### src/rtl/matrix_operand_loader.sv
// Streams an NxN pair of signed element matrices (N = 2..DIM_MAX) into row-major
// DIM_MAX x DIM_MAX flat operand buses, zero-filled outside the NxN region, with a valid/ack handoff.
module matrix_operand_loader #(
    parameter int ELEM_W  = 8,
    parameter int DIM_MAX = 5
) (
    input  logic                                clk,
    input  logic                                rst_n,
    input  logic                                clear,
    input  logic [2:0]                          mat_size,
    input  logic                                in_valid,
    output logic                                in_ready,
    input  logic [ELEM_W-1:0]                   in_a,
    input  logic [ELEM_W-1:0]                   in_b,
    output logic [DIM_MAX*DIM_MAX*ELEM_W-1:0]   A_flat,
    output logic [DIM_MAX*DIM_MAX*ELEM_W-1:0]   B_flat,
    output logic                                operands_valid,
    input  logic                                operands_ack,
    output logic [4:0]                          elem_count,
    output logic                                size_error
);

    localparam int          BUS_W     = DIM_MAX * DIM_MAX * ELEM_W;
    localparam logic [2:0]  DIM_MAX_L = 3'(DIM_MAX);
    localparam logic [4:0]  ROW_STRIDE = 5'(DIM_MAX);

    typedef enum logic [1:0] {
        ST_LOAD = 2'd0,
        ST_FULL = 2'd1,
        ST_ERR  = 2'd2
    } state_t;

    state_t             state_q, state_d;
    logic               in_ready_q, in_ready_d;
    logic               valid_q, valid_d;
    logic [2:0]         n_q, n_d;
    logic [2:0]         row_q, row_d;
    logic [2:0]         col_q, col_d;
    logic [4:0]         count_q, count_d;
    logic               size_err_q, size_err_d;
    logic [BUS_W-1:0]   a_q, a_d;
    logic [BUS_W-1:0]   b_q, b_d;

    logic               beat_s;
    logic               first_s;
    logic [2:0]         n_eff_s;
    logic               size_ok_s;
    logic [5:0]         total_s;
    logic [5:0]         count_inc_s;
    logic               last_s;
    logic [4:0]         idx_s;

    // The dimension is only taken from mat_size on the first beat of a load.
    assign beat_s      = in_valid & in_ready_q;
    assign first_s     = (count_q == 5'd0);
    assign n_eff_s     = first_s ? mat_size : n_q;
    assign size_ok_s   = (n_eff_s >= 3'd2) && (n_eff_s <= DIM_MAX_L);
    assign total_s     = {3'b000, n_eff_s} * {3'b000, n_eff_s};
    assign count_inc_s = {1'b0, count_q} + 6'd1;
    assign last_s      = (count_inc_s == total_s);
    assign idx_s       = ({2'b00, row_q} * ROW_STRIDE) + {2'b00, col_q};

    // State register plus registered handshake outputs.
    always_ff @(posedge clk or negedge rst_n) begin
        if (!rst_n) begin
            state_q    <= ST_LOAD;
            in_ready_q <= 1'b0;
            valid_q    <= 1'b0;
        end else begin
            state_q    <= state_d;
            in_ready_q <= in_ready_d;
            valid_q    <= valid_d;
        end
    end

    // Next-state logic; clear outranks any beat or ack in the same cycle.
    always_comb begin
        state_d = state_q;
        if (clear) begin
            state_d = ST_LOAD;
        end else begin
            case (state_q)
                ST_LOAD: begin
                    if (beat_s && first_s && !size_ok_s) begin
                        state_d = ST_ERR;
                    end else if (beat_s && last_s) begin
                        state_d = ST_FULL;
                    end else begin
                        state_d = ST_LOAD;
                    end
                end
                ST_FULL: begin
                    if (operands_ack) begin
                        state_d = ST_LOAD;
                    end else begin
                        state_d = ST_FULL;
                    end
                end
                ST_ERR:  state_d = ST_ERR;
                default: state_d = ST_LOAD;
            endcase
        end
    end

    // Handshake outputs follow the state being entered, so they are registered with it.
    always_comb begin
        in_ready_d = 1'b0;
        valid_d    = 1'b0;
        case (state_d)
            ST_LOAD: in_ready_d = 1'b1;
            ST_FULL: valid_d    = 1'b1;
            ST_ERR:  in_ready_d = 1'b0;
            default: in_ready_d = 1'b0;
        endcase
    end

    // Datapath next values: position tracking, bus writes and the sticky size error.
    always_comb begin
        n_d        = n_q;
        row_d      = row_q;
        col_d      = col_q;
        count_d    = count_q;
        size_err_d = size_err_q;
        a_d        = a_q;
        b_d        = b_q;
        if (clear) begin
            row_d      = 3'd0;
            col_d      = 3'd0;
            count_d    = 5'd0;
            size_err_d = 1'b0;
        end else if ((state_q == ST_FULL) && operands_ack) begin
            row_d   = 3'd0;
            col_d   = 3'd0;
            count_d = 5'd0;
        end else if ((state_q == ST_LOAD) && beat_s) begin
            if (first_s && !size_ok_s) begin
                size_err_d = 1'b1;
            end else begin
                n_d = n_eff_s;
                // Wiping on the first beat keeps stale results out of the unused positions.
                if (first_s) begin
                    a_d = '0;
                    b_d = '0;
                end else begin
                    a_d = a_q;
                end
                a_d[int'(idx_s)*ELEM_W +: ELEM_W] = in_a;
                b_d[int'(idx_s)*ELEM_W +: ELEM_W] = in_b;
                if (col_q == (n_eff_s - 3'd1)) begin
                    col_d = 3'd0;
                    row_d = row_q + 3'd1;
                end else begin
                    col_d = col_q + 3'd1;
                end
                count_d = count_inc_s[4:0];
            end
        end else begin
            count_d = count_q;
        end
    end

    // Datapath registers.
    always_ff @(posedge clk or negedge rst_n) begin
        if (!rst_n) begin
            n_q        <= 3'd0;
            row_q      <= 3'd0;
            col_q      <= 3'd0;
            count_q    <= 5'd0;
            size_err_q <= 1'b0;
            a_q        <= '0;
            b_q        <= '0;
        end else begin
            n_q        <= n_d;
            row_q      <= row_d;
            col_q      <= col_d;
            count_q    <= count_d;
            size_err_q <= size_err_d;
            a_q        <= a_d;
            b_q        <= b_d;
        end
    end

    assign in_ready       = in_ready_q;
    assign operands_valid = valid_q;
    assign A_flat         = a_q;
    assign B_flat         = b_q;
    assign elem_count     = count_q;
    assign size_error     = size_err_q;

endmodule

### config.mk
export PLATFORM = asap7
export DESIGN_NAME = matrix_operand_loader
export DESIGN_NICKNAME = d
export VERILOG_FILES = /design/src/rtl/matrix_operand_loader.sv
export SDC_FILE = /design/constraint.sdc
export NUM_CORES = 1
export LEC_CHECK = 0
export ABC_AREA = 1
export BUFFER_PORTS_ARGS = -buffer_cell BUFx4_ASAP7_75t_R
export CAP_MARGIN = 30
export CELL_PAD_IN_SITES_DETAIL_PLACEMENT = 2
export CELL_PAD_IN_SITES_GLOBAL_PLACEMENT = 2
export CORE_AREA = 1 1 28 33.6
export CORNER = BC
export DETAILED_ROUTE_END_ITERATION = 10
export DIE_AREA = 0 0 29 34.6
export HOLD_SLACK_MARGIN = 2.0
export PLACE_DENSITY_LB_ADDON = 0.08
export SLEW_MARGIN = 10
export SYNTH_ARGS = -nofsm -noshare
export SYNTH_HDL_FRONTEND = slang
export SYNTH_SLANG_ARGS = --single-unit
### constraint.sdc
# times in ps, capacitances in fF
create_clock -name clk -period 428 [get_ports clk]
set_input_delay 0 -clock clk [delete_from_list [all_inputs] [get_ports clk]]
set_output_delay 0 -clock clk [all_outputs]
set_load 0.5 [all_outputs]
### asap7_excerpts/config.mk
# Some lines of asap7/config.mk
# The design's config.mk overrides what is set with ?=.
export DONT_USE_CELLS          = *x1p*_ASAP7* *xp*_ASAP7*
export DONT_USE_CELLS          += SDF* ICG*
export MIN_ROUTING_LAYER       ?= M2
export MIN_CLK_ROUTING_LAYER   ?= M4
export MAX_ROUTING_LAYER       ?= M7
### asap7_excerpts/tech.lef
# Some lines of asap7/lef/asap7_tech_1x_201209.lef
LAYER M2
  TYPE ROUTING ;
  DIRECTION HORIZONTAL ;
  WIDTH 0.018 ;
  PITCH 0.045 0.036 ;
END M2
LAYER M3
  TYPE ROUTING ;
  DIRECTION VERTICAL ;
  PITCH 0.036 ;
  WIDTH 0.018 ;
END M3
LAYER M4
  TYPE ROUTING ;
  DIRECTION HORIZONTAL ;
  PITCH 0.048 ;
  WIDTH 0.024 ;
END M4
LAYER M5
  TYPE ROUTING ;
  DIRECTION VERTICAL ;
  PITCH 0.048 ;
  WIDTH 0.024 ;
END M5
LAYER M6
  TYPE ROUTING ;
  DIRECTION HORIZONTAL ;
  PITCH 0.064 ;
  WIDTH 0.032 ;
END M6
LAYER M7
  TYPE ROUTING ;
  DIRECTION VERTICAL ;
  PITCH 0.064 ;
  WIDTH 0.032 ;
  TYPE ROUTING ;
  DIRECTION VERTICAL ;
END M7
# Some lines of asap7/lef/asap7sc7p5t_28_R_1x_220121a.lef
SITE asap7sc7p5t
  CLASS CORE ;
  SIZE 0.054 BY 0.270 ;
END asap7sc7p5t
### asap7_excerpts/setRC.tcl
# Some lines of asap7/setRC.tcl
# kohm/um and fF/um, for estimates until the routed wires are extracted.
set_layer_rc -layer M2 -resistance 4.62311E-02 -capacitance 1.84542E-01
set_layer_rc -layer M3 -resistance 3.63251E-02 -capacitance 1.53955E-01
set_layer_rc -layer M4 -resistance 2.03083E-02 -capacitance 1.89434E-01
set_layer_rc -layer M5 -resistance 1.93005E-02 -capacitance 1.71593E-01
set_layer_rc -layer M6 -resistance 1.18619E-02 -capacitance 1.76146E-01
set_layer_rc -layer M7 -resistance 1.25311E-02 -capacitance 1.47030E-01
set_wire_rc -signal -resistance 3.23151E-02 -capacitance 1.73323E-01
set_wire_rc -clock -resistance 5.13971E-02 -capacitance 1.44549E-01
### asap7_excerpts/cells.lib
/* Excerpt of the cell library that the flow read, with its values unchanged. Cells: for some kinds
   of gate, the type with the most total area after synthesis (run 1). Some cells of the worst setup
   path after synthesis (run 1) are included. Delay tables are given for some arcs of that path. The
   other tables are samples, cut to their first index points. Units and nominal conditions, the same
   in each file, are given once. Other cells, attributes and tables are omitted. */
/* asap7/lib/NLDM/asap7sc7p5t_INVBUF_RVT_FF_nldm_220122.lib.gz */
library (asap7sc7p5t_INVBUF_RVT_FF_nldm_211120) {
  delay_model : table_lookup;
  capacitive_load_unit (1,ff);
  leakage_power_unit : "1pW";
  time_unit : "1ps";
  voltage_unit : "1V";
  nom_temperature : 0;
  nom_voltage : 0.77;
  operating_conditions (PVT_0P77V_0C) {
    process : 1;
    temperature : 0;
    voltage : 0.77;
  }
  cell (BUFx3_ASAP7_75t_R) {
    area : 0.08748;
    leakage_power () {
      value : 130.465;
    }
    pin (Y) {
      direction : output;
      function : "A";
      max_capacitance : 92.16;
    }
    pin (A) {
      direction : input;
      capacitance : 0.693513;
    }
  }
  cell (INVx1_ASAP7_75t_R) {
    area : 0.04374;
    leakage_power () {
      value : 32.6162;
    }
    pin (Y) {
      direction : output;
      function : "!A";
      max_capacitance : 46.08;
    }
    pin (A) {
      direction : input;
      capacitance : 0.683716;
    }
  }
}
/* asap7/lib/NLDM/asap7sc7p5t_OA_RVT_FF_nldm_211120.lib.gz */
library (asap7sc7p5t_OA_RVT_FF_nldm_211120) {
  lu_table_template (delay_template_7x7_x1) {
    variable_1 : input_net_transition;
    variable_2 : total_output_net_capacitance;
  }
  cell (OAI21x1_ASAP7_75t_R) {
    area : 0.11664;
    leakage_power () {
      value : 91.5746;
    }
    pin (Y) {
      direction : output;
      function : "(!A1 * !A2) + (!B)";
      max_capacitance : 46.08;
      timing () {
        related_pin : "A2";
        timing_sense : negative_unate;
        timing_type : combinational;
        cell_fall (delay_template_7x7_x1) {
          index_1 ("5, 10, 20, 40, 80, 160, 320");
          index_2 ("0.72, 1.44, 2.88, 5.76, 11.52, 23.04, 46.08");
          values ( \
            "6.1407, 7.62529, 10.5357, 16.291, 27.7669, 50.6991, 96.5487", \
            "7.03989, 8.62288, 11.5487, 17.3292, 28.7951, 51.7664, 97.5718", \
            "8.36556, 10.1542, 13.3661, 19.3591, 30.8321, 53.7934, 99.5353", \
            "10.1684, 12.3779, 16.1787, 22.8269, 34.9538, 57.8568, 103.512", \
            "12.2802, 15.118, 19.957, 28.0669, 41.8763, 65.9036, 111.606", \
            "14.4928, 18.3007, 24.6923, 35.2034, 52.0272, 79.6169, 127.832", \
            "16.2646, 21.3055, 29.7408, 43.5864, 65.4117, 99.0525, 155.253" \
          );
        }
      }
    }
    pin (A1) {
      direction : input;
      capacitance : 1.23921;
    }
    pin (A2) {
      direction : input;
      capacitance : 1.07892;
    }
    pin (B) {
      direction : input;
      capacitance : 1.37889;
    }
  }
}
/* asap7/lib/NLDM/asap7sc7p5t_SIMPLE_RVT_FF_nldm_211120.lib.gz */
library (asap7sc7p5t_SIMPLE_RVT_FF_nldm_250407) {
  lu_table_template (delay_template_7x7) {
    variable_1 : input_net_transition;
    variable_2 : total_output_net_capacitance;
  }
  power_lut_template (power_template_7x7) {
    variable_1 : input_transition_time;
    variable_2 : total_output_net_capacitance;
  }
  cell (NAND2x1_ASAP7_75t_R) {
    area : 0.08748;
    cell_leakage_power : 73.0228;
    leakage_power () {
      value : 73.0228;
    }
    pin (Y) {
      direction : output;
      function : "(!A) + (!B)";
      max_capacitance : 46.08;
      internal_power () {
        related_pin : "B";
        rise_power (power_template_7x7) {
          index_1 ("5, 10, 20");
          index_2 ("0.72, 1.44");
          values ( \
            "0.258992, 0.283162", \
            "0.236216, 0.257186", \
            "0.228164, 0.240709" \
          );
        }
      }
    }
    pin (A) {
      direction : input;
      capacitance : 1.07898;
    }
    pin (B) {
      direction : input;
      capacitance : 1.08055;
    }
  }
  cell (XOR2x2_ASAP7_75t_R) {
    area : 0.16038;
    pin (Y) {
      direction : output;
      function : "(A * !B) + (!A * B)";
      max_capacitance : 92.16;
      timing () {
        related_pin : "A";
        timing_sense : non_unate;
        timing_type : combinational;
        cell_rise (delay_template_7x7) {
          index_1 ("5, 10, 20, 40, 80, 160, 320");
          index_2 ("1.44, 2.88, 5.76, 11.52, 23.04, 46.08, 92.16");
          values ( \
            "23.4709, 26.0977, 30.5693, 38.6187, 54.0005, 84.4399, 145.205", \
            "24.9618, 27.5928, 32.0635, 40.1134, 55.4939, 85.9426, 146.701", \
            "27.5547, 30.1879, 34.6614, 42.7134, 58.1006, 88.5449, 149.304", \
            "31.3886, 34.001, 38.463, 46.5056, 61.9142, 92.3565, 153.093", \
            "37.0121, 39.6316, 44.0942, 52.1406, 67.5065, 97.9539, 158.701", \
            "45.4209, 48.0438, 52.5235, 60.5976, 75.9754, 106.402, 167.142", \
            "58.165, 60.816, 65.3113, 73.4073, 88.825, 119.302, 180.009" \
          );
        }
      }
    }
    pin (A) {
      direction : input;
      capacitance : 0.995826;
    }
    pin (B) {
      direction : input;
      capacitance : 1.08174;
    }
  }
}
/* asap7/lib/NLDM/asap7sc7p5t_SEQ_RVT_FF_nldm_220123.lib */
library (asap7sc7p5t_SEQ_RVT_FF_nldm_220123) {
  power_lut_template (passive_power_template_7x1) {
    variable_1 : input_transition_time;
  }
  cell (DFFASRHQNx1_ASAP7_75t_R) {
    area : 0.37908;
    leakage_power () {
      value : 190.671;
    }
    pin (QN) {
      direction : output;
      function : "IQN";
      max_capacitance : 46.08;
    }
    pin (CLK) {
      direction : input;
      capacitance : 0.503152;
      internal_power () {
        when : "(!D * !RESETN * !SETN * !QN)";
        rise_power (passive_power_template_7x1) {
          index_1 ("5, 10");
          values ( \
            "0.3345, 0.32966" \
          );
        }
      }
    }
    pin (D) {
      direction : input;
      capacitance : 0.623429;
    }
    pin (RESETN) {
      direction : input;
      capacitance : 0.802909;
    }
    pin (SETN) {
      direction : input;
      capacitance : 1.16446;
    }
    ff (IQN,IQNN) {
      clear : "!SETN";
      clocked_on : "CLK";
      next_state : "!D";
      preset : "!RESETN";
    }
  }
}
# Use of the excerpt's cells after synthesis (run 1)
# cell n total_area_um2
set synth_cell_usage {}
lappend synth_cell_usage {DFFASRHQNx1 418 158.455}
lappend synth_cell_usage {NAND2x1 630 55.112}
lappend synth_cell_usage {OAI21x1 288 33.592}
lappend synth_cell_usage {INVx1 462 20.208}
lappend synth_cell_usage {BUFx3 55 4.811}
lappend synth_cell_usage {XOR2x2 11 1.764}
lappend synth_cell_usage {{types not in the excerpt (26)} 453 55.827}
lappend synth_cell_usage {total 2317 329.770}

# Cell delays on the worst setup path before layout (run 1)
# Ideal clock, no wire load.
dict set report synth_launch {
  kind {flip-flop to flip-flop}
  launch_clk_at_ps 0.0
}
# cell arc edges in_slew_ps load_fF cell_delay_ps out_arrival_ps
set synth_path_arcs {}
lappend synth_path_arcs {DFFASRHQNx1 CLK->QN rise->fall 0.0 0.58 34.2 34.2}
lappend synth_path_arcs {BUFx2 A->Y fall->fall 13.4 6.32 22.8 57.0}
lappend synth_path_arcs {INVx1 A->Y fall->rise 18.7 4.27 19.3 76.3}
lappend synth_path_arcs {FAx1 CI->SN rise->fall 28.7 4.80 84.6 160.8}
lappend synth_path_arcs {XOR2x2 A->Y fall->rise 71.4 4.32 40.7 201.5}
lappend synth_path_arcs {INVx1 A->Y rise->fall 18.6 3.46 15.3 216.8}
lappend synth_path_arcs {NAND2x1 A->Y fall->rise 20.5 2.67 18.3 235.1}
lappend synth_path_arcs {NOR2x1 A->Y rise->fall 23.1 2.56 16.8 251.9}
lappend synth_path_arcs {AOI21x1 B->Y fall->rise 19.9 6.54 27.2 279.1}
lappend synth_path_arcs {NOR2x2 B->Y rise->fall 43.6 6.23 21.4 300.5}
lappend synth_path_arcs {INVx1 A->Y fall->rise 25.6 1.10 11.2 311.7}
lappend synth_path_arcs {NOR2x1 B->Y rise->fall 13.4 2.21 11.9 323.5}
lappend synth_path_arcs {NOR2x1 B->Y fall->rise 17.6 7.16 26.7 350.2}
lappend synth_path_arcs {BUFx3 A->Y rise->rise 45.7 10.78 29.4 379.6}
lappend synth_path_arcs {OAI21x1 A2->Y rise->fall 25.2 1.08 9.8 389.4}
lappend synth_path_arcs {NAND2x1 B->Y fall->rise 13.1 0.62 8.2 397.6}
dict set report synth_path_end {
  t_arrival_ps 397.6
  required_time_ps 413.0
  setup_slack_ps 15.4
}

==> results.json, run 1 <==
{
  "track_usage_pct": 12.3,
  "cts_root_buf": "BUFx8",
  "power_density_mw_per_mm2": 10400,
  "overflow": 0,
  "synthCells": 2317,
  "cts.clk_slew.worst_paths_ps": 14,
  "via_count": 24380,
  "rsz0062_at_grt": "false",
  "cts_buffer_depth": 3,
  "utilization_pct": 47.2,
  "grt_max_degree": 92,
  "p_leak_nw": 215,
  "drive_above_1_share_pct": 22.3,
  "fp.dieW_um": 29,
  "dr.pass1.iters": 3,
  "core_um2": 873,
  "die-area_mm2": 0.00100,
  "skew_ps": 8.93,
  "area_growth_pct": 25.0,
  "peakVddDrop_v": 0.00438,
  "setup_violations": 0,
  "yosysTopAreaCell": "DFFASRHQNx1",
  "place.port_buffers": 431,
  "end_kind": "flip-flop",
  "cts_tree": "built",
  "fin_ws_ps": 23.9,
  "die_h_um": 34.6,
  "worstReg2RegStart": "col_q[1]",
  "clk_latency_ps": 74,
  "crit_fanout": 16,
  "htreeDepth": 1,
  "dp_hpwl_um": 7000,
  "layout.nets": 3245,
  "syn_area_per_cell_um2": 0.142,
  "fin_tns_setup_ps": 0,
  "synth-main-ff-cell": "DFFASRHQNx1",
  "start_kind": "flip-flop",
  "synth-seq-cells": 418,
  "cts_sinks": 418,
  "yosysMostFrequentCell": "NAND2x1",
  "finalMaxSlewViolations": 0,
  "drt_iter0_drc": 372,
  "cp_cell_sequence": "INVx1 -> FAx1 -> XOR2x2 -> INVx1 -> NAND2x1 -> NOR2x1 -> AOI21x1 -> NOR2x2 -> INVx1 -> NOR2x1 -> NOR2x1 -> BUFx3 -> OAI21x1 -> NAND2x1",
  "synth_cell_types": 32,
  "async_flop_share_pct": 100,
  "synth_seq_area_share_pct": 48.1,
  "max_stage_delay_ps": 63,
  "crit_type": "flip-flop to flip-flop",
  "critPathLaunch": "col_q[1]",
  "yosys_warnings": 1,
  "avgRoutedWirePerCell_um": 2.97,
  "antennaDiodeCount": 0,
  "crit_path_top_delay_cell": "DFFASRHQNx1",
  "final_cells": 3535,
  "hp-class": "input port to asynchronous set/reset pin",
  "period_minus_slack_ps": 404,
  "cts-buffers-inserted": 23,
  "hold_viol_final": 0,
  "crit_family": "simple AND/OR/NAND/NOR gates",
  "synthTopCellsByCount": "630 x NAND2x1, 462 x INVx1, 418 x DFFASRHQNx1",
  "via_per_inst": 6.90,
  "grt_pass1_wl_um": 14900,
  "drc_errors": 0,
  "synth_area_um2": 330,
  "fin_hold_ws_ps": 6.40,
  "synth_top_area_share_pct": 48.1,
  "status": "complete, no violations",
  "crit_arrival_ps": 458,
  "min_period_over_period_pct": 94.4,
  "initial_core_util_pct": 37.8,
  "worstMarginPinSlew_ps": 274,
  "io_pins": 432,
  "synth_area_leaders": "DFFASRHQNx1 48%, NAND2x1 17%, OAI21x1 10%",
  "dp.cells": 3372,
  "grt_pass1_vias": 22620,
  "worstPathRequired_ps": 482,
  "ant_nets": 0,
  "routed_wl_um": 10500,
  "max_freq_mhz": 2470,
  "num_rows": 120,
  "maxCapViolCount": 0,
  "relSlewSlack_pct": 14.3,
  "post-place-ws_ps": -23.9,
  "gp_congestion": 0.559,
  "path_buf_inv": 4
}
report_power, final:
part | leakage (nW) | internal, mW | switching, mW
Clock | 8.92 | 0.575 | 0.544
Sequential | 41.9 | 1.14 | 0.0906
Combinational | 164 | 0.630 | 1.29
repair_timing:
| item | in CTS | in global routing |
|---|---|---|
| hold buffers | 101 | 0 |
| hold endpoints to repair | 579 | 0 |
| setup buffers | 1 | 21 |
| setup endpoints to repair | 196 | 81 |
| pin swaps | 1 | 6 |
worst paths after layout:
path	slack, ps	depth (start not counted)	to
setup / recovery	24	14	A_flat[45]
hold / removal	6	6	B_flat[177]
setup reg to reg	24	14	A_flat[45]
hold reg to reg	38	1	B_flat[130]
min in group clk	10	8	size_error
max in group asynchronous	291	8	A_flat[85]
cell type report:
type	instances	area, um2
clock buffers	34	8.69
clock inverters	6	0.525
fillers	5642	461
inverters	467	20.5
multi-input cells	1290	138
flip-flops and latches	418	158
well taps	301	8.78
tie cells	418	18.3
repair buffers	601	58.8
worst register-to-register path, stage by stage (launching register included):
cell	delay (ps)
DFFASRHQNx1	63
INVx1	36
FAx1	38
XOR2x2	40
INVx1	18
NAND2x1	21
NOR2x1	18
AOI21x1	30
NOR2x2	24
INVx1	13
NOR2x1	16
NOR2x1	11
BUFx3	29
OAI21x1	21
NAND2x1	10
through the flow:
stage,power (mW),cell area (um2)
6_report,4.28,412
3_5_place_dp,3.14,393
2_1_floorplan,2.63,348
4_1_cts,4.28,410
5_1_grt,4.42,412
3_3_place_gp,3.12,393
placed cells by master (no fill, tap or decap), types with 5 or more instances in the layout:
cell | synthesis | routed
BUFx16f | 0 | 20
AND3x1 | 11 | 11
NOR2x1 | 46 | 45
INVx1 | 462 | 462
BUFx6f | 17 | 21
BUFx3 | 55 | 48
AOI21x1 | 26 | 26
NOR2x2 | 12 | 13
OAI22x1 | 63 | 63
NAND2x1 | 630 | 629
AO21x1 | 13 | 13
TIEHIx1 | 1 | 418
AND2x4 | 8 | 8
OAI21x1 | 288 | 288
BUFx2 | 64 | 104
OA21x2 | 5 | 5
BUFx8 | 0 | 8
NAND3x1 | 122 | 122
XOR2x2 | 11 | 11
AND2x2 | 26 | 26
NAND2x2 | 9 | 10
BUFx4 | 0 | 430
DFFASRHQNx1 | 418 | 418
registers in the layout (all words and copies together) (netlist names):
name,cells
elem_count,5
n_q,3
in_ready,1
col_q,3
size_error,1
A_flat,200
row_q,3
state_q,2
B_flat,200
logic make-up after synthesis:
family / after synthesis / synth area share (%)
simple gates: 874 / 26.5
buf+inv: 608 / 10.0
flops: 418 / 48.1
compound gates: 399 / 14.6
xor+xnor: 15 / 0.734
fa+ha+maj: 2 / 0.124
other cells: 1 / 0.0133
per-layer routing:
metal	vias to the layer above	track usage (%)	wire length, um
M1	8349	-	-
M7	-	0	0
M5	0	1.66	236
M4	244	2.63	848
M3	1230	27.3	5540
M6	0	0	0
M2	14557	28.0	3870
(Power assumes the default switching activity.)
==> run 2: changes to the inputs <==
==> constraint.sdc (replaced) <==
# times in ps, capacitances in fF
create_clock -name clk -period 428 [get_ports clk]
set_input_delay 107 -clock clk [delete_from_list [all_inputs] [get_ports clk]]
set_output_delay 107 -clock clk [all_outputs]
set_load 0.5 [all_outputs]
==> run 2 against run 1 <==
Net effect:
- sequential power about the same
- combinational power about the same
- register-to-register slack worse by 4 ps
- cell count down 2.7%
- flip-flop and latch count unchanged
- clock skew down 0.12 ps
- non-clock buffer count down 99
- global-route usage down 0.36 points
- utilization down 0.69 points
- worst setup slack worse by 3.6 ps
- critical path depth down 1
- power up 0.24%
==> results.json, run 2 (same netlist as run 1, synthesis figures left out) <==
{
  "drive_above_1_share_pct": 19.9,
  "fp.dieW_um": 29,
  "setup_violations": 0,
  "cts_hold_buf": 0,
  "switchingPower_mw": 1.91,
  "crit_arrival_ps": 474,
  "cts_buffer_depth": 3,
  "grt_pass1_wl_um": 14500,
  "cts_root_buf": "BUFx8",
  "cts_tree": "built",
  "overflow": 0,
  "initial_core_util_pct": 37.8,
  "avgRoutedWirePerCell_um": 2.94,
  "final_common_cell": "NAND2x1",
  "place.port_buffers": 431,
  "die-area_mm2": 0.00100,
  "peakVddDrop_v": 0.00441,
  "cts_sinks": 418,
  "worstMarginPinSlew_ps": 221,
  "io_pins": 432,
  "antennaDiodeCount": 0,
  "cts.clk_slew.worst_paths_ps": 14,
  "power_density_mw_per_mm2": 10500,
  "gp_congestion": 0.560,
  "internal_power_mw": 2.37,
  "routed_wl_um": 10100,
  "pwr-share-clk_pct": 27.0,
  "min_period_over_period_pct": 95.3,
  "layout_common_cells": "629 x NAND2x1, 462 x INVx1, 430 x BUFx4, 418 x DFFASRHQNx1, 418 x TIEHIx1",
  "crit_type": "flip-flop to flip-flop",
  "skew_ps": 8.81,
  "fin_hold_ws_ps": 35.8,
  "cts-buffers-inserted": 23,
  "relSlewSlack_pct": 30.9,
  "status": "complete, no violations",
  "ant_nets": 0,
  "combPwrFrac_pct": 44.3,
  "period_minus_slack_ps": 408,
  "drc_errors": 0,
  "m3_length_um": 5320,
  "layout.nets": 3146,
  "fillCellCount": 5617,
  "worstPathRequired_ps": 494,
  "wl_m4_um": 836,
  "crit_fanout": 16,
  "area_growth_pct": 23.2,
  "highest_layer": "M5",
  "dp_hpwl_um": 7170,
  "hold_viol_final": 0,
  "finalMaxSlewViolations": 0,
  "grt_max_degree": 121,
  "start_kind": "flip-flop",
  "p_seq_share_pct": 28.7,
  "drt_iter0_drc": 478,
  "num_rows": 120,
  "clk_latency_ps": 77,
  "die_h_um": 34.6,
  "max_freq_mhz": 2450,
  "end_kind": "flip-flop",
  "p_sw_share_pct": 44.7,
  "core_um2": 873,
  "r2r_cells": 13,
  "via_per_inst": 6.87,
  "maxCapViolCount": 0,
  "dr.pass1.iters": 5,
  "via_count": 23616,
  "placed_area_um2": 395,
  "rsz0062_at_grt": "false",
  "track_usage_pct": 11.9,
  "hp-class": "input port to asynchronous set/reset pin",
  "grt_pass1_vias": 22533,
  "p_leak_nw": 212,
  "htreeDepth": 1,
  "drt-m2-wl_um": 3740,
  "design_area_um2": 406
}
## run 2: cell count changes in the layout (fill, tap and decap cells not counted), sizes merged
cell	previous run	this run
BUF	635	538
## run 2: power by group through the flow
stage | clock network [mW] | registers [mW] | logic, mW
final | 1.16 | 1.23 | 1.90
after global routing | 1.21 | 1.24 | 2.00
after CTS | 1.17 | 1.23 | 1.92
after detailed placement | 0 | 1.26 | 1.91
after global placement | 0 | 1.25 | 1.89
after floorplan | 0 | 1.24 | 1.39
## run 2: final timing paths
kind	startpoint	end	slack (ps)
max	row_q[2]	A_flat[87]	20
min	rst_n	A_flat[19]	36
max reg2reg	row_q[2]	A_flat[87]	20
min reg2reg	B_flat[177]	B_flat[177]	38
max in group asynchronous	rst_n	A_flat[77]	237
min in group clk	B_flat[177]	B_flat[177]	38
## run 2: layer usage
layer	GRT usage (%)	vias to the layer above
M1	-	8153
M3	26.6	1201
M5	1.63	0
M6	0	0
M2	26.9	14004
M7	0	-
M4	2.68	258
## run 2: final cells by class
cell class	count	area, um2	share of cell area, %
repair buffers	502	52.2	12.8
multi-input cells	1290	138	34.0
tie cells	418	18.3	4.50
clock inverters	6	0.554	0.136
inverters	467	20.5	5.05
clock buffers	36	9.24	2.27
well taps	301	8.78	2.16
flip-flops and latches	418	158	39.0
## run 2: repair_timing
| action | CTS | global route |
|---|---|---|
| gates resized for setup | 0 | 0 |
| setup buffers | 1 | 13 |
| pin swaps | 1 | 3 |
| endpoints found under the setup margin | 200 | 21 |
## run 2: metrics by stage
step           total power [mW]  TNS [ps]  std cells  worst slack (ps)  utilization [%]
6_report                   4.29         0       3438              20.3             46.5
5_1_grt                    4.44         0       3438              2.52             46.5
3_5_place_dp               3.17     -1833       3381             -23.1             45.2
3_3_place_gp               3.14      -682       3381             -10.2             45.2
2_1_floorplan              2.63         0       2734              15.4                -
4_1_cts                    4.32         0       3424              20.1             46.4
## run 2: worst max-delay path: stages, from the launching register on
cell	delay, ps
DFFASRHQNx1	50
INVx1	25
FAx1	50
BUFx3	25
NOR2x1	10
XNOR2x2	34
INVx2	11
NOR2x1	14
AOI21x1	31
NOR2x2	23
NAND2x2	31
NOR2x2	46
NAND3x1	25
NAND2x1	9
==> run 3: changes to the inputs <==
--- a/config.mk
+++ b/config.mk
@@ -18,2 +18,3 @@
 export PLACE_DENSITY_LB_ADDON = 0.08
+export SKIP_CTS_REPAIR_TIMING = 1
 export SLEW_MARGIN = 10
--- a/constraint.sdc
+++ b/constraint.sdc
@@ -4,2 +4,2 @@
 set_output_delay 107 -clock clk [all_outputs]
-set_load 0.5 [all_outputs]
+set_load 1 [all_outputs]
==> run 3 against run 2 <==
Net effect:
- cell count barely moved
- routed wire length barely moved
- register-to-register slack barely moved
- largest power group unchanged
==> results.json, run 3 (same netlist as run 1, synthesis figures left out) <==
{
  "status": "complete, no violations",
  "htreeDepth": 1,
  "worstPathRequired_ps": 494,
  "setup_violations": 0,
  "maxCapViolCount": 0,
  "power_mw": 4.32,
  "area_growth_pct": 23.3,
  "gp_congestion": 0.560,
  "die_h_um": 34.6,
  "crit_fanout": 16,
  "hold_viol_final": 0,
  "highest_layer": "M5",
  "grt_pass1_wl_um": 14500,
  "grt_pass1_vias": 22525,
  "ant_nets": 0,
  "path_buf_inv": 3,
  "drive_above_1_share_pct": 19.9,
  "wl_m4_um": 836,
  "peakVddDrop_v": 0.00442,
  "core_um2": 873,
  "cts_root_buf": "BUFx8",
  "clk_latency_ps": 77,
  "overflow": 0,
  "design_area_um2": 406,
  "drt_iter0_drc": 434,
  "via_per_inst": 6.86,
  "start_kind": "flip-flop",
  "finalMaxSlewViolations": 0,
  "skew_ps": 9.21,
  "place.port_buffers": 431,
  "initial_core_util_pct": 37.8,
  "power_density_mw_per_mm2": 10600,
  "grt_max_degree": 121,
  "drc_errors": 0,
  "period_minus_slack_ps": 409,
  "cts_tree": "built",
  "avgRoutedWirePerCell_um": 2.94,
  "drt-m2-wl_um": 3740,
  "track_usage_pct": 11.9,
  "min_period_over_period_pct": 95.6,
  "cts_buffer_depth": 3,
  "fin_hold_ws_ps": 34.3,
  "dr.pass1.iters": 4,
  "final_common_cell": "NAND2x1",
  "crit_arrival_ps": 475,
  "relSlewSlack_pct": 28.8,
  "dp.cells": 3381,
  "placed_area_um2": 395,
  "max_freq_mhz": 2440,
  "p_leak_nw": 212,
  "cp_cell_sequence": "INVx1 -> FAx1 -> BUFx3 -> XOR2x2 -> INVx1 -> NAND2x1 -> NOR2x1 -> AOI21x1 -> NOR2x2 -> NAND2x2 -> NOR2x2 -> NAND3x1 -> NAND2x1",
  "fp.dieW_um": 29,
  "antennaDiodeCount": 0,
  "cts_sinks": 418,
  "m3_length_um": 5320,
  "crit_type": "flip-flop to flip-flop",
  "hp-class": "input port to asynchronous set/reset pin",
  "layout.nets": 3147,
  "worstMarginPinSlew_ps": 228,
  "cts-buffers-inserted": 23,
  "layout_common_cells": "629 x NAND2x1, 462 x INVx1, 430 x BUFx4, 418 x DFFASRHQNx1, 418 x TIEHIx1",
  "via_count": 23589,
  "final_cells": 3439,
  "max_stage_delay_ps": 49,
  "crit_family": "simple AND/OR/NAND/NOR gates",
  "cts.clk_slew.worst_paths_ps": 14,
  "end_kind": "flip-flop",
  "num_rows": 120,
  "dp_hpwl_um": 7170,
  "die-area_mm2": 0.00100,
  "routed_wl_um": 10100,
  "io_pins": 432,
  "crit_path_top_delay_cell": "DFFASRHQNx1"
}
## run 3: path summary, 6_finish.rpt
| kind | startpoint | endpoint | slack [ps] | depth (start not counted) |
|---|---|---|---|---|
| setup / recovery | row_q[2] | A_flat[87] | 19 | 13 |
| hold / removal | rst_n | A_flat[19] | 34 | 1 |
| setup reg to reg | row_q[2] | A_flat[87] | 19 | 13 |
| hold reg to reg | B_flat[177] | B_flat[177] | 38 | 1 |
| max in group asynchronous | rst_n | A_flat[77] | 230 | 3 |
| min in group clk | B_flat[177] | B_flat[177] | 38 | 1 |
## run 3: through the flow
stage | worst slack [ps] | TNS [ps] | util [%]
global route | -2.15 | -9.85 | 46.6
global placement | -10.2 | -682 | 45.2
finish | 18.8 | 0 | 46.6
floorplan | 15.4 | 0 | -
CTS | -29.9 | -2715 | 46.3
detailed placement | -23.1 | -1833 | 45.2
## run 3: layer usage
| layer | track usage, % | up-vias |
|---|---|---|
| M4 | 2.68 | 260 |
| M2 | 26.9 | 13966 |
| M1 | - | 8155 |
| M7 | 0 | - |
| M3 | 26.6 | 1208 |
| M6 | 0 | 0 |
| M5 | 1.63 | 0 |
## run 3: final cells by class
class | count | area [um2]
Tap cell | 301 | 8.78
Fill cell | 5619 | 467
Sequential cell | 418 | 158
Clock buffer | 36 | 9.24
Multi-Input combinational cell | 1290 | 138
Clock inverter | 6 | 0.554
Tie cell | 418 | 18.3
Timing Repair Buffer | 503 | 52.3
Inverter | 467 | 20.5
## run 3: power by group
| part | internal [mW] | switching, mW | total (mW) |
|---|---|---|---|
| Combinational | 0.616 | 1.32 | 1.93 |
| Sequential | 1.14 | 0.0865 | 1.23 |
| Clock | 0.613 | 0.542 | 1.15 |
